### src/rtl/ram_1port_rw_ctrl.sv
// Write-then-verify traffic generator for a single-port RAM: fills every address
// with a seeded ramp pattern, reads it back through a latency-matched pipeline and reports errors.
module ram_1port_rw_ctrl #(
   parameter int ADDR_WIDTH    = 5,
   parameter int DATA_WIDTH    = 8,
   parameter int RD_LATENCY    = 1,
   parameter int ERR_CNT_WIDTH = 16,
   parameter bit LOOP_EN       = 1'b0
) (
   input  logic                     sys_clk,
   input  logic                     sys_rst_n,
   input  logic                     start,
   output logic [ADDR_WIDTH-1:0]    ram_addr,
   output logic [DATA_WIDTH-1:0]    ram_wr_data,
   output logic                     ram_wr_en,
   input  logic [DATA_WIDTH-1:0]    ram_rd_data,
   output logic                     busy,
   output logic                     done,
   output logic                     err,
   output logic [ERR_CNT_WIDTH-1:0] err_cnt,
   output logic [ADDR_WIDTH-1:0]    first_err_addr,
   output logic [15:0]              pass_cnt
);

   localparam int DRAIN_W = (RD_LATENCY > 1) ? $clog2(RD_LATENCY) : 1;

   typedef enum logic [2:0] {S_IDLE, S_WRITE, S_READ, S_DRAIN, S_DONE} state_t;

   state_t                   state_q, state_d;
   logic [ADDR_WIDTH-1:0]    addr_q, addr_d;
   logic [DATA_WIDTH-1:0]    seed_q, seed_d;
   logic [DRAIN_W-1:0]       drain_q, drain_d;
   logic                     err_q, err_d;
   logic [ERR_CNT_WIDTH-1:0] err_cnt_q, err_cnt_d;
   logic [ADDR_WIDTH-1:0]    first_err_addr_q, first_err_addr_d;
   logic [15:0]              pass_cnt_q, pass_cnt_d;

   // Compare pipeline: stage 0 holds the newest read, stage RD_LATENCY-1 lines up with ram_rd_data.
   logic                  pipe_vld_q  [RD_LATENCY];
   logic                  pipe_vld_d  [RD_LATENCY];
   logic [ADDR_WIDTH-1:0] pipe_addr_q [RD_LATENCY];
   logic [ADDR_WIDTH-1:0] pipe_addr_d [RD_LATENCY];
   logic [DATA_WIDTH-1:0] pipe_exp_q  [RD_LATENCY];
   logic [DATA_WIDTH-1:0] pipe_exp_d  [RD_LATENCY];

   function automatic logic [DATA_WIDTH-1:0] pattern(input logic [ADDR_WIDTH-1:0] a,
                                                     input logic [DATA_WIDTH-1:0] s);
      logic [ADDR_WIDTH+DATA_WIDTH-1:0] ext;
      ext = {{DATA_WIDTH{1'b0}}, a};
      return ext[DATA_WIDTH-1:0] + s;
   endfunction

   always_comb begin
      // NOTE: every signal gets its hold value first so no path through the case infers a latch.
      state_d          = state_q;
      addr_d           = addr_q;
      seed_d           = seed_q;
      drain_d          = drain_q;
      err_d            = err_q;
      err_cnt_d        = err_cnt_q;
      first_err_addr_d = first_err_addr_q;
      pass_cnt_d       = pass_cnt_q;

      pipe_vld_d[0]  = (state_q == S_READ);
      pipe_addr_d[0] = addr_q;
      pipe_exp_d[0]  = pattern(addr_q, seed_q);
      for (int i = 1; i < RD_LATENCY; i++) begin
         pipe_vld_d[i]  = pipe_vld_q[i-1];
         pipe_addr_d[i] = pipe_addr_q[i-1];
         pipe_exp_d[i]  = pipe_exp_q[i-1];
      end

      if (pipe_vld_q[RD_LATENCY-1] && (ram_rd_data != pipe_exp_q[RD_LATENCY-1])) begin
         err_d = 1'b1;
         if (err_cnt_q != '1) err_cnt_d = err_cnt_q + 1'b1;
         if (!err_q) first_err_addr_d = pipe_addr_q[RD_LATENCY-1];
      end

      unique case (state_q)
         S_IDLE: begin
            if (start) begin
               state_d          = S_WRITE;
               addr_d           = '0;
               seed_d           = '0;
               err_d            = 1'b0;
               err_cnt_d        = '0;
               first_err_addr_d = '0;
            end
         end
         S_WRITE: begin
            addr_d = addr_q + 1'b1;
            if (addr_q == '1) state_d = S_READ;
         end
         S_READ: begin
            addr_d = addr_q + 1'b1;
            if (addr_q == '1) begin
               state_d = S_DRAIN;
               drain_d = '0;
            end
         end
         S_DRAIN: begin
            drain_d = drain_q + 1'b1;
            if (drain_q == DRAIN_W'(RD_LATENCY - 1)) state_d = S_DONE;
         end
         S_DONE: begin
            pass_cnt_d = pass_cnt_q + 16'd1;
            seed_d     = seed_q + 1'b1;
            state_d    = (LOOP_EN && start) ? S_WRITE : S_IDLE;
         end
         default: state_d = S_IDLE;
      endcase
   end

   always_ff @(posedge sys_clk or negedge sys_rst_n) begin
      if (!sys_rst_n) begin
         state_q          <= S_IDLE;
         addr_q           <= '0;
         seed_q           <= '0;
         drain_q          <= '0;
         err_q            <= 1'b0;
         err_cnt_q        <= '0;
         first_err_addr_q <= '0;
         pass_cnt_q       <= '0;
         // NOTE: the pipeline is reset because a stale valid bit after reset would raise a false error.
         for (int i = 0; i < RD_LATENCY; i++) begin
            pipe_vld_q[i]  <= 1'b0;
            pipe_addr_q[i] <= '0;
            pipe_exp_q[i]  <= '0;
         end
      end else begin
         state_q          <= state_d;
         addr_q           <= addr_d;
         seed_q           <= seed_d;
         drain_q          <= drain_d;
         err_q            <= err_d;
         err_cnt_q        <= err_cnt_d;
         first_err_addr_q <= first_err_addr_d;
         pass_cnt_q       <= pass_cnt_d;
         for (int i = 0; i < RD_LATENCY; i++) begin
            pipe_vld_q[i]  <= pipe_vld_d[i];
            pipe_addr_q[i] <= pipe_addr_d[i];
            pipe_exp_q[i]  <= pipe_exp_d[i];
         end
      end
   end

   assign ram_addr       = addr_q;
   assign ram_wr_en      = (state_q == S_WRITE);
   assign ram_wr_data    = (state_q == S_WRITE) ? pattern(addr_q, seed_q) : '0;
   assign busy           = (state_q != S_IDLE);
   assign done           = (state_q == S_DONE);
   assign err            = err_q;
   assign err_cnt        = err_cnt_q;
   assign first_err_addr = first_err_addr_q;
   assign pass_cnt       = pass_cnt_q;

endmodule
### config.mk
export PLATFORM = ihp-sg13g2
export DESIGN_NAME = ram_1port_rw_ctrl
export DESIGN_NICKNAME = d
export VERILOG_FILES = /design/src/rtl/ram_1port_rw_ctrl.sv
export SDC_FILE = /design/constraint.sdc
export NUM_CORES = 1
export LEC_CHECK = 0
export BUFFER_PORTS_ARGS = -buffer_cell sg13g2_buf_2
export CAP_MARGIN = 5
export CELL_PAD_IN_SITES_DETAIL_PLACEMENT = 0
export CELL_PAD_IN_SITES_GLOBAL_PLACEMENT = 1
export CORE_ASPECT_RATIO = 0.8
export CORE_MARGIN = 22
export CORE_UTILIZATION = 50
export CTS_BUF_LIST = sg13g2_buf_4
export DETAILED_ROUTE_END_ITERATION = 12
export GPL_ROUTABILITY_DRIVEN = 0
export PLACE_DENSITY_LB_ADDON = 0.2
export SYNTH_ARGS = -nofsm -noshare
export SYNTH_HDL_FRONTEND = slang
export SYNTH_SLANG_ARGS = --single-unit
### constraint.sdc
create_clock -name sys_clk -period 2.93 [get_ports sys_clk]
set_clock_uncertainty 0.15 [all_clocks]
set_input_delay 0 -clock sys_clk [delete_from_list [all_inputs] [get_ports sys_clk]]
set_output_delay 0 -clock sys_clk [all_outputs]
set_load 0.01 [all_outputs]
Word-level counts from Yosys, hierarchy flattened. Index checks and enable logic that the tools add are counted.

Multiplexer cells: 23. Reductions and logical operators: 11. Add/sub/neg operators: 6. Equal/unequal tests: 11.

Operator list (count): $mux W16 (4); $add A16 B1 Y16 const B (2); $mux W5 (5); $mux W8 (2); $ne A16 B16 Y1 const B (1); $pmux W8 S2 (1); $mux W3 (4); $pmux W3 S4 (1); $pmux W5 S2 (1); $add A5 B8 Y8 (1); $add A8 B1 Y8 const B (1); $ne A8 B8 Y1 (1); $eq A3 B2 Y1 const B (2); $reduce_and A2 Y1 (3); $reduce_bool A2 Y1 (3); $add A5 B1 Y5 const B (1); $eq A5 B5 Y1 const B (1); $mux W1 (4); $ne A2 B1 Y1 const B (2); $ne A2 B2 Y1 const B (2); $reduce_and A4 Y1 (1); $eq A3 B1 Y1 const B (1); $eq A3 B3 Y1 const B (1); $logic_not A3 Y1 (1); other kinds (5) (5).

Input port bits: 11. Register bits after elaboration: 69.

Logic depth before layout (Yosys ltp). Gate-level depths: netlist of the first run.

Depth after elaboration: 5. Depth in mapped cells: 7. Gate-level depth less buffers: 5.

Worst setup path before layout of the first run. OpenSTA, ideal clock, no wires.

Path type: flip-flop to flip-flop. From: register pass_cnt_q[5], in the netlist pass_cnt[5]. To: register pass_cnt_q[14], in the netlist pass_cnt[14]. Data arrival time: 1024 ps. Data required time: 2657 ps. Clock period less this slack: 1297 ps. Setup slack: 1633 ps. Buffers on the path: 0. Stages on the path, launching flop included: 6. Cells stage by stage: dfrbpq_1 > and4_1 > nand4_1 > nor4_2 > nand4_1 > xnor2_1.

Cells in the longest elaborated chain, start to end: 1.

Ends and longest elaborated chain: start, declared (RTL line 36) `logic [15:0] pass_cnt_q, pass_cnt_d;`; start signal, assigned (RTL line 138) `pass_cnt_q <= pass_cnt_d;`; $add A16 B1 Y16 (RTL line 106) `pass_cnt_d = pass_cnt_q + 16'd1;`.

No other way between the ends. A chain may end at the register's enable or synchronous reset.

Worst setup path after layout of the first run.
From: register addr_q[2], in the netlist ram_addr[2]. To: output ram_wr_data[5].

Cells in the longest elaborated chain, start to end: 2.

Ends and longest elaborated chain: start, declared (RTL line 30) `logic [ADDR_WIDTH-1:0] addr_q, addr_d;`; start signal, assigned (RTL line 132) `addr_q <= addr_d;`; $add A5 B8 Y8 (RTL line 50) `return ext[DATA_WIDTH-1:0] + s;`; $mux W8 (RTL line 149) `assign ram_wr_data = (state_q == S_WRITE) ? pattern(addr_q, seed_q) : '0;`; end, declared (RTL line 14) `output logic [DATA_WIDTH-1:0] ram_wr_data,`.

No other way between the ends.

==> results.yml, run 1 <==
cells_and_area:
  layout.nets: 493
  register_area_um2: 3380
  drive_gt1_share_pct: 18.7
  final_cells: 491
  multi_input_area_um2: 2960
  antennaDiodeCount: 0
  final_util_pct: 57.8
  syn2layout_area_growth_pct: 14.3
  n_fill_cell: 732
timing:
  finalCritPeriodShare_pct: 62.7
  maxSlewViolCount: 0
  fin_setup_tns_ps: 0
  fmax_mhz: 545
  setup_viol: 0
  tightest_slew_ps: 451
  drv_fanout: 1
  hold_viol: 0
  period_minus_slack_ps: 1840
  max-slew-margin-rel_pct: 82.0
  rsz0062_at_grt: "no"
worst_setup_path:
  critPathRequiredTime_ps: 2780
  worstPathCellList: "buf_1, a21oi_1, a221oi_1, o21ai_1, a21oi_2, mux2_1, buf_2"
  arrival_ps: 1690
  path_delay_family: "compound AO/OA/AOI/OAI gates"
  end_kind: "output pin"
  critPathKind: "reg2out"
  cp-start-kind: "register"
  path_buf_inv: 2
  crit_fanout: 8
  critical-path-max-stage-delay_ps: 250
  slowest_stage: "o21ai_1"
global_routing:
  grt_first_pass_wirelength_um: 20300
  grt_pass1_vias: 3115
  grt_overflow: 0
  grt_util_all_layers_pct: 7.08
  antenna_found_initial: 0
  grt_max_degree: 17
drt:
  drt_iter0_markers: 156
  drtAntennaViolNets: 0
  wl_metal4_um: 118
  wl_metal2_um: 6800
  vias: 3027
  vias_per_cell: 6.16
  drt-pass1-iter-count: 4
  wl_um: 12900
  dr_wl_metal3_um: 5980
  wl_per_cell_um: 26.3
  drc: 0
yosys:
  synth-simple-area-share_pct: 21.8
  yosys_warnings: 1
  yosysUniqueCellTypes: 32
  syn_inst: 384
  yosysSeqAreaShare_pct: 50.9
  synth.avg_cell_area_um2: 17.3
  synth_top_area_share_pct: 50.9
  yosysMostFrequentCell: "dfrbpq_1"
  synthTopCellsByCount: "dfrbpq_1 (69), nor2_1 (35), nand2_1 (29)"
  synthTopCellsByArea: "dfrbpq_1 (51%), xnor2_1 (4.2%), nor2_1 (3.8%)"
  synth_comb_area_leader: "simple AND/OR/NAND/NOR gates"
  synth_ff_type: "dfrbpq_1"
  ys_seq_elements: 69
  synth_xor_area_share_pct: 7.44
  synth_nets: 395
  synth_area_um2: 6640
  yosysTopAreaCell: "dfrbpq_1"
  synthMuxAreaShare_pct: 3.01
  synth-compound-area-share_pct: 12.4
placed_design:
  hpwl_um: 9850
  placed_cells: 461
  io_buffers: 64
floorplan:
  initial_core_util_pct: 50.5
  rows: 27
  ios: 65
  die_area_um2: 25400
  die_w_um: 173
  fp.coreArea_um2: 13100
  die_h_um: 147
  taps: 0
clock_network:
  worstSkewPairLatency_ps: 290
  cts_tree: "built"
  cts_root_buf: "buf_4"
  clock_path_buffers: 2
  cts.sinks: 69
  clk_pin_slew_worst_paths_ps: 40
  numCtsBuffers: 17
  htreeDepth: 4
  cts_setup_buffers: 0
flow_run:
  maxCapViolations: 0
power_and_ir_drop:
  pwr_density_cell_nw_per_um2: 359
  leakage_nw: 380
  irDropWorstVdd_mv: 4.62
status:
  status: "finished, violations left"
  violations: "max-fanout violations"
worst_hold_path:
  hold_class: "in2reg"
## layout by cell type, fill, tap and decap left out
master / instances
nand4_1: 14
nor2b_1: 3
nand3_1: 20
nand2_1: 29
or3_1: 2
mux2_1: 11
dfrbpq_1: 69
or4_1: 1
xnor2_1: 19
nand3b_1: 1
nor3_1: 11
buf_2: 64
a221oi_1: 12
and3_1: 4
a22oi_1: 7
nand2b_1: 9
a21o_1: 4
buf_1: 29
o21ai_1: 20
nor4_1: 1
xor2_1: 15
or2_1: 3
and4_1: 5
buf_4: 17
nor3_2: 2
a21oi_1: 28
dlygate4sd3_1: 2
nor4_2: 3
inv_1: 31
nor2_1: 35
a21oi_2: 6
and2_1: 14
## power by group
group          internal [mW]  switching (mW)
clock network          0.222           0.238
registers               1.53           0.105
logic                  0.262           0.359
total                   2.02           0.702
## cell families (layout without fill, tap and decap cells)
group                     Yosys count  after routing
AOI/OAI and AO/OA                  77             77
muxes                              11             11
xor gates and xnor gates           34             34
and+or+nand+nor                   157            157
buffers and inverters              36            143
DFF                                69             69
## per-stage QoR
| stage | hold WS [ps] | setup slack, ps | cell area, um2 | power [mW] |
|---|---|---|---|---|
| 2_1_floorplan | -53.0 | 1630 | 6640 | 2.03 |
| 3_3_place_gp | 55.5 | 1420 | 7240 | 2.27 |
| 3_5_place_dp | 56.5 | 1380 | 7240 | 2.28 |
| 4_1_cts | 24.9 | 1050 | 7580 | 2.74 |
| 5_1_grt | 44.5 | 897 | 7580 | 2.86 |
| 6_report | 40.5 | 1090 | 7580 | 2.72 |
## state kept, by name, summed over array words and instances (netlist names)
name / cells
err_cnt: 16
pass_cnt: 16
pipe_exp_q: 8
seed_q: 8
first_err_addr: 5
pipe_addr_q: 5
ram_addr: 5
state_q: 3
drain_q: 1
err: 1
pipe_vld_q: 1
## path summary, 6_finish.rpt
path	startpoint	to	slack [ps]	depth (start not counted)
worst max-delay path	ram_addr[2]	ram_wr_data[5]	1090	7
worst min-delay path	ram_rd_data[3]	err_cnt[10]	40	5
worst max register to register	ram_addr[2]	pipe_exp_q[7]	1410	6
worst min register to register	ram_addr[0]	pipe_addr_q[0]	70	0
max in group asynchronous	sys_rst_n	drain_q	1700	5
min in group asynchronous	sys_rst_n	pipe_exp_q[7]	130	2
## final cells by class
type	instances	share of cell area, %
clock buffers	17	3.25
clock inverters	11	0.790
inverters	20	1.44
multi-input cells	279	39.1
flip-flops and latches	69	44.6
repair buffers	95	10.9
## routing by layer
metal	share of wire, %	global-route usage, %	up-vias
Metal1	-	-	1607
Metal2	53	16.6	1389
Metal3	46	12.1	29
Metal4	0.91	0	2
Metal5	0.046	0	-
## timing repair
action                                  4_1_cts  5_1_grt
hold endpoints to repair                     15        0
endpoints found under the setup margin        0        0
hold buffers                                  2        0
resized for setup                             0        0
## worst register-to-register path, stage delays in order, from the launching register on
cell      delay, ps
dfrbpq_1        210
buf_1           190
a21oi_1         110
a221oi_1        230
o21ai_1         250
mux2_1          210
nand2_1          50
No activity file was read; power rests on OpenSTA's default activity.
==> run 2, diff against run 1 <==
ABC_AREA = 1   (was default)
CORE_UTILIZATION = 45   (was 50)
clock period = 1.7 ns   (was 2.93 ns; I/O delays follow)
==> run 2 against run 1 <==
Effect of this change:
- the flow finishes with violations (max-fanout violations, negative setup slack)
- global-route usage fell by 0.82 points
- worst hold slack better by 19 ps
- core utilization shrank 1.2 points
- die area fell by 1.6%
- combinational power is 84% higher
- non-clock buffer count up 16
- register-to-register slack got worse by 1300 ps
- largest power group unchanged
- highest routed layer is now Metal4
==> results.yml, run 2 <==
power_and_ir_drop:
  pwr_density_cell_nw_per_um2: 676
  leakage_nw: 366
  irDropWorstVdd_mv: 6.01
  power_mw: 4.78
yosys:
  yosysUniqueCellTypes: 22
  yosysTopAreaCell: "dfrbpq_1"
  synth_ff_type: "dfrbpq_1"
  yosysMostFrequentCell: "dfrbpq_1"
  synth_nets: 366
  syn_inst: 355
  synth_top_area_share_pct: 57.9
  synthTopCellsByCount: "dfrbpq_1 (69), inv_1 (55), nand2_1 (38)"
  synthTopCellsByArea: "dfrbpq_1 (58%), a21oi_1 (5.7%), inv_1 (5.1%)"
  yosys_warnings: 1
  synth.avg_cell_area_um2: 16.5
  yosysSeqAreaShare_pct: 57.9
  ys_seq_elements: 69
  synth_area_um2: 5840
timing:
  setup_viol: 1
  period_minus_slack_ps: 1710
  tightest_slew_ps: 265
  hold_viol: 0
  setup_slack_ps: -10.3
  rsz0062_at_grt: "yes"
  maxSlewViolCount: 0
  fmax_mhz: 585
  max-slew-margin-rel_pct: 89.4
  finalCritPeriodShare_pct: 101
  drv_fanout: 1
floorplan:
  die_w_um: 171
  taps: 0
  die_h_um: 146
  fp.coreArea_um2: 12500
  rows: 26
  die_area_um2: 25000
  ios: 65
  initial_core_util_pct: 46.7
cells_and_area:
  antennaDiodeCount: 0
  layout_commonest_cell: "buf_2"
  layout.nets: 491
  syn2layout_area_growth_pct: 21.1
  final_cell_mix: "buf_2 (69), inv_1 (66), dfrbpq_1 (66)"
  final_cells: 489
  drive_gt1_share_pct: 19.6
global_routing:
  antenna_found_initial: 0
  grt_pass1_vias: 2791
  grt_first_pass_wirelength_um: 17300
  grt_max_degree: 17
  grt_util_all_layers_pct: 6.26
  grt_overflow: 0
worst_setup_path:
  cp-start-kind: "register"
  cpMostUsedCell: "nand2_1"
  crit_fanout: 5
  reg2reg_depth: 11
  startpoint: "ram_addr[1]"
  critPathRequiredTime_ps: 1550
  reg2reg_to: "pass_cnt[15]"
  r2r_start: "pass_cnt[0]"
  worstPathCellList: "xor2_1, nand2_1, o21ai_1, nand2_1, nand3_1, nand2_2, o21ai_1, buf_2, buf_1, nand3_1, nand2_1, a21oi_1, buf_2"
  slowest_stage: "dfrbpq_2"
  crit_end: "ram_wr_data[7]"
  critPathKind: "reg2out"
  arrival_ps: 1560
  r2r_setup_slack_ps: 130
  critical-path-max-stage-delay_ps: 220
  end_kind: "output pin"
drt:
  wl_metal2_um: 5940
  wl_per_cell_um: 22.5
  drc: 0
  drt_iter0_markers: 79
  wl_metal4_um: 55
  dr_wl_metal3_um: 5020
  vias_per_cell: 5.31
  wl_um: 11000
  top_layer_used: "Metal4"
  vias: 2599
  drtAntennaViolNets: 0
  drt-pass1-iter-count: 4
flow_run:
  maxCapViolations: 0
placed_design:
  placed_cells: 443
  hpwl_um: 8490
  io_buffers: 64
clock_network:
  htreeDepth: 4
  clock_path_buffers: 2
  clk_pin_slew_worst_paths_ps: 40
  cts.sinks: 69
  worstSkewPairLatency_ps: 280
  cts_tree: "built"
  cts_root_buf: "buf_4"
  numCtsBuffers: 17
worst_hold_path:
  hold_class: "in2reg"
status:
  violations: "max-fanout violations, negative setup slack"
  status: "finished, violations left"
## run 2: changes by cell type in the layout (fill, tap and decap cells not counted), moves of 5 or more
cell	before	now
inv_1	31	66
a221oi_1	12	1
buf_1	29	40
mux2_1	11	0
a21oi_1	28	37
nand4_1	14	5
and2_1	14	7
nand2_1	29	36
a21oi_2	6	0
a22oi_1	7	1
nor2b_1	3	9
and4_1	5	0
buf_2	64	69
## run 2: critical path, delay by kind of cell (launching register included)
kind / cells / cell delay (ps)
XOR/XNOR: 1 / 140
flip-flops: 1 / 220
AND/OR/NAND/NOR: 6 / 430
buffers and inverters: 3 / 280
AO/OA/AOI/OAI: 3 / 230
## run 2: report_power, final
part / switching (mW) / internal, mW
registers: 0.166 / 2.69
logic: 0.679 / 0.460
clock network: 0.401 / 0.383
## run 2: cells by family after synthesis
logic type                share of synthesized area (%)
and+or+nand+nor                                    20.1
AOI/OAI and AO/OA                                  9.10
buffers and inverters                              5.75
DFF                                                57.9
xor gates and xnor gates                           7.21
## run 2: timing repair
action | 4_1_cts | 5_1_grt
endpoints found under the setup margin | 3 | 6
gates resized for setup | 3 | 2
pin swaps | 2 | 5
hold buffers | 2 | 0
setup buffers | 2 | 14
endpoints found under the hold margin | 16 | 0
## run 2: through the flow
| stage | cell area (um2) | hold WS (ps) | util, % | TNS (ps) | setup WS (ps) |
|---|---|---|---|---|---|
| global route | 7070 | 91.2 | 56.6 | -445 | -170 |
| detailed placement | 6600 | 93.4 | 52.8 | 0 | 44.0 |
| global placement | 6600 | 88.0 | 52.8 | 0 | 110 |
| CTS | 6960 | 48.8 | 55.7 | 0 | 7.94 |
| finish | 7070 | 59.6 | 56.6 | -10.3 | -10.3 |
| floorplan | 5840 | -53.0 | - | 0 | 54.4 |
## run 2: routing by layer
layer   vias up  track usage [%]
Metal5        -                0
Metal4        0                0
Metal3       14             10.8
Metal2     1141             14.6
Metal1     1444                -
## run 2: cell type report
| type | instances | area [um2] |
|---|---|---|
| fill | 734 | 5430 |
| sequential | 69 | 3390 |
| multi-input combinational | 226 | 2130 |
| timing repair buffer | 111 | 949 |
| inverter | 55 | 299 |
| clock buffer | 17 | 247 |
| clock inverter | 11 | 59.9 |
## run 2: worst min path at each step
stage                                 start                 to  slack (ps)  depth (start not counted)
after global routing         ram_rd_data[2]                err          90                          6
after CTS                    ram_rd_data[2]                err          50                          6
final                        ram_rd_data[2]                err          60                          6
after floorplan                   sys_rst_n            drain_q         -50                          0
after detailed placement  first_err_addr[1]  first_err_addr[1]          90                          1
after global placement          ram_addr[3]     pipe_addr_q[3]          90                          0
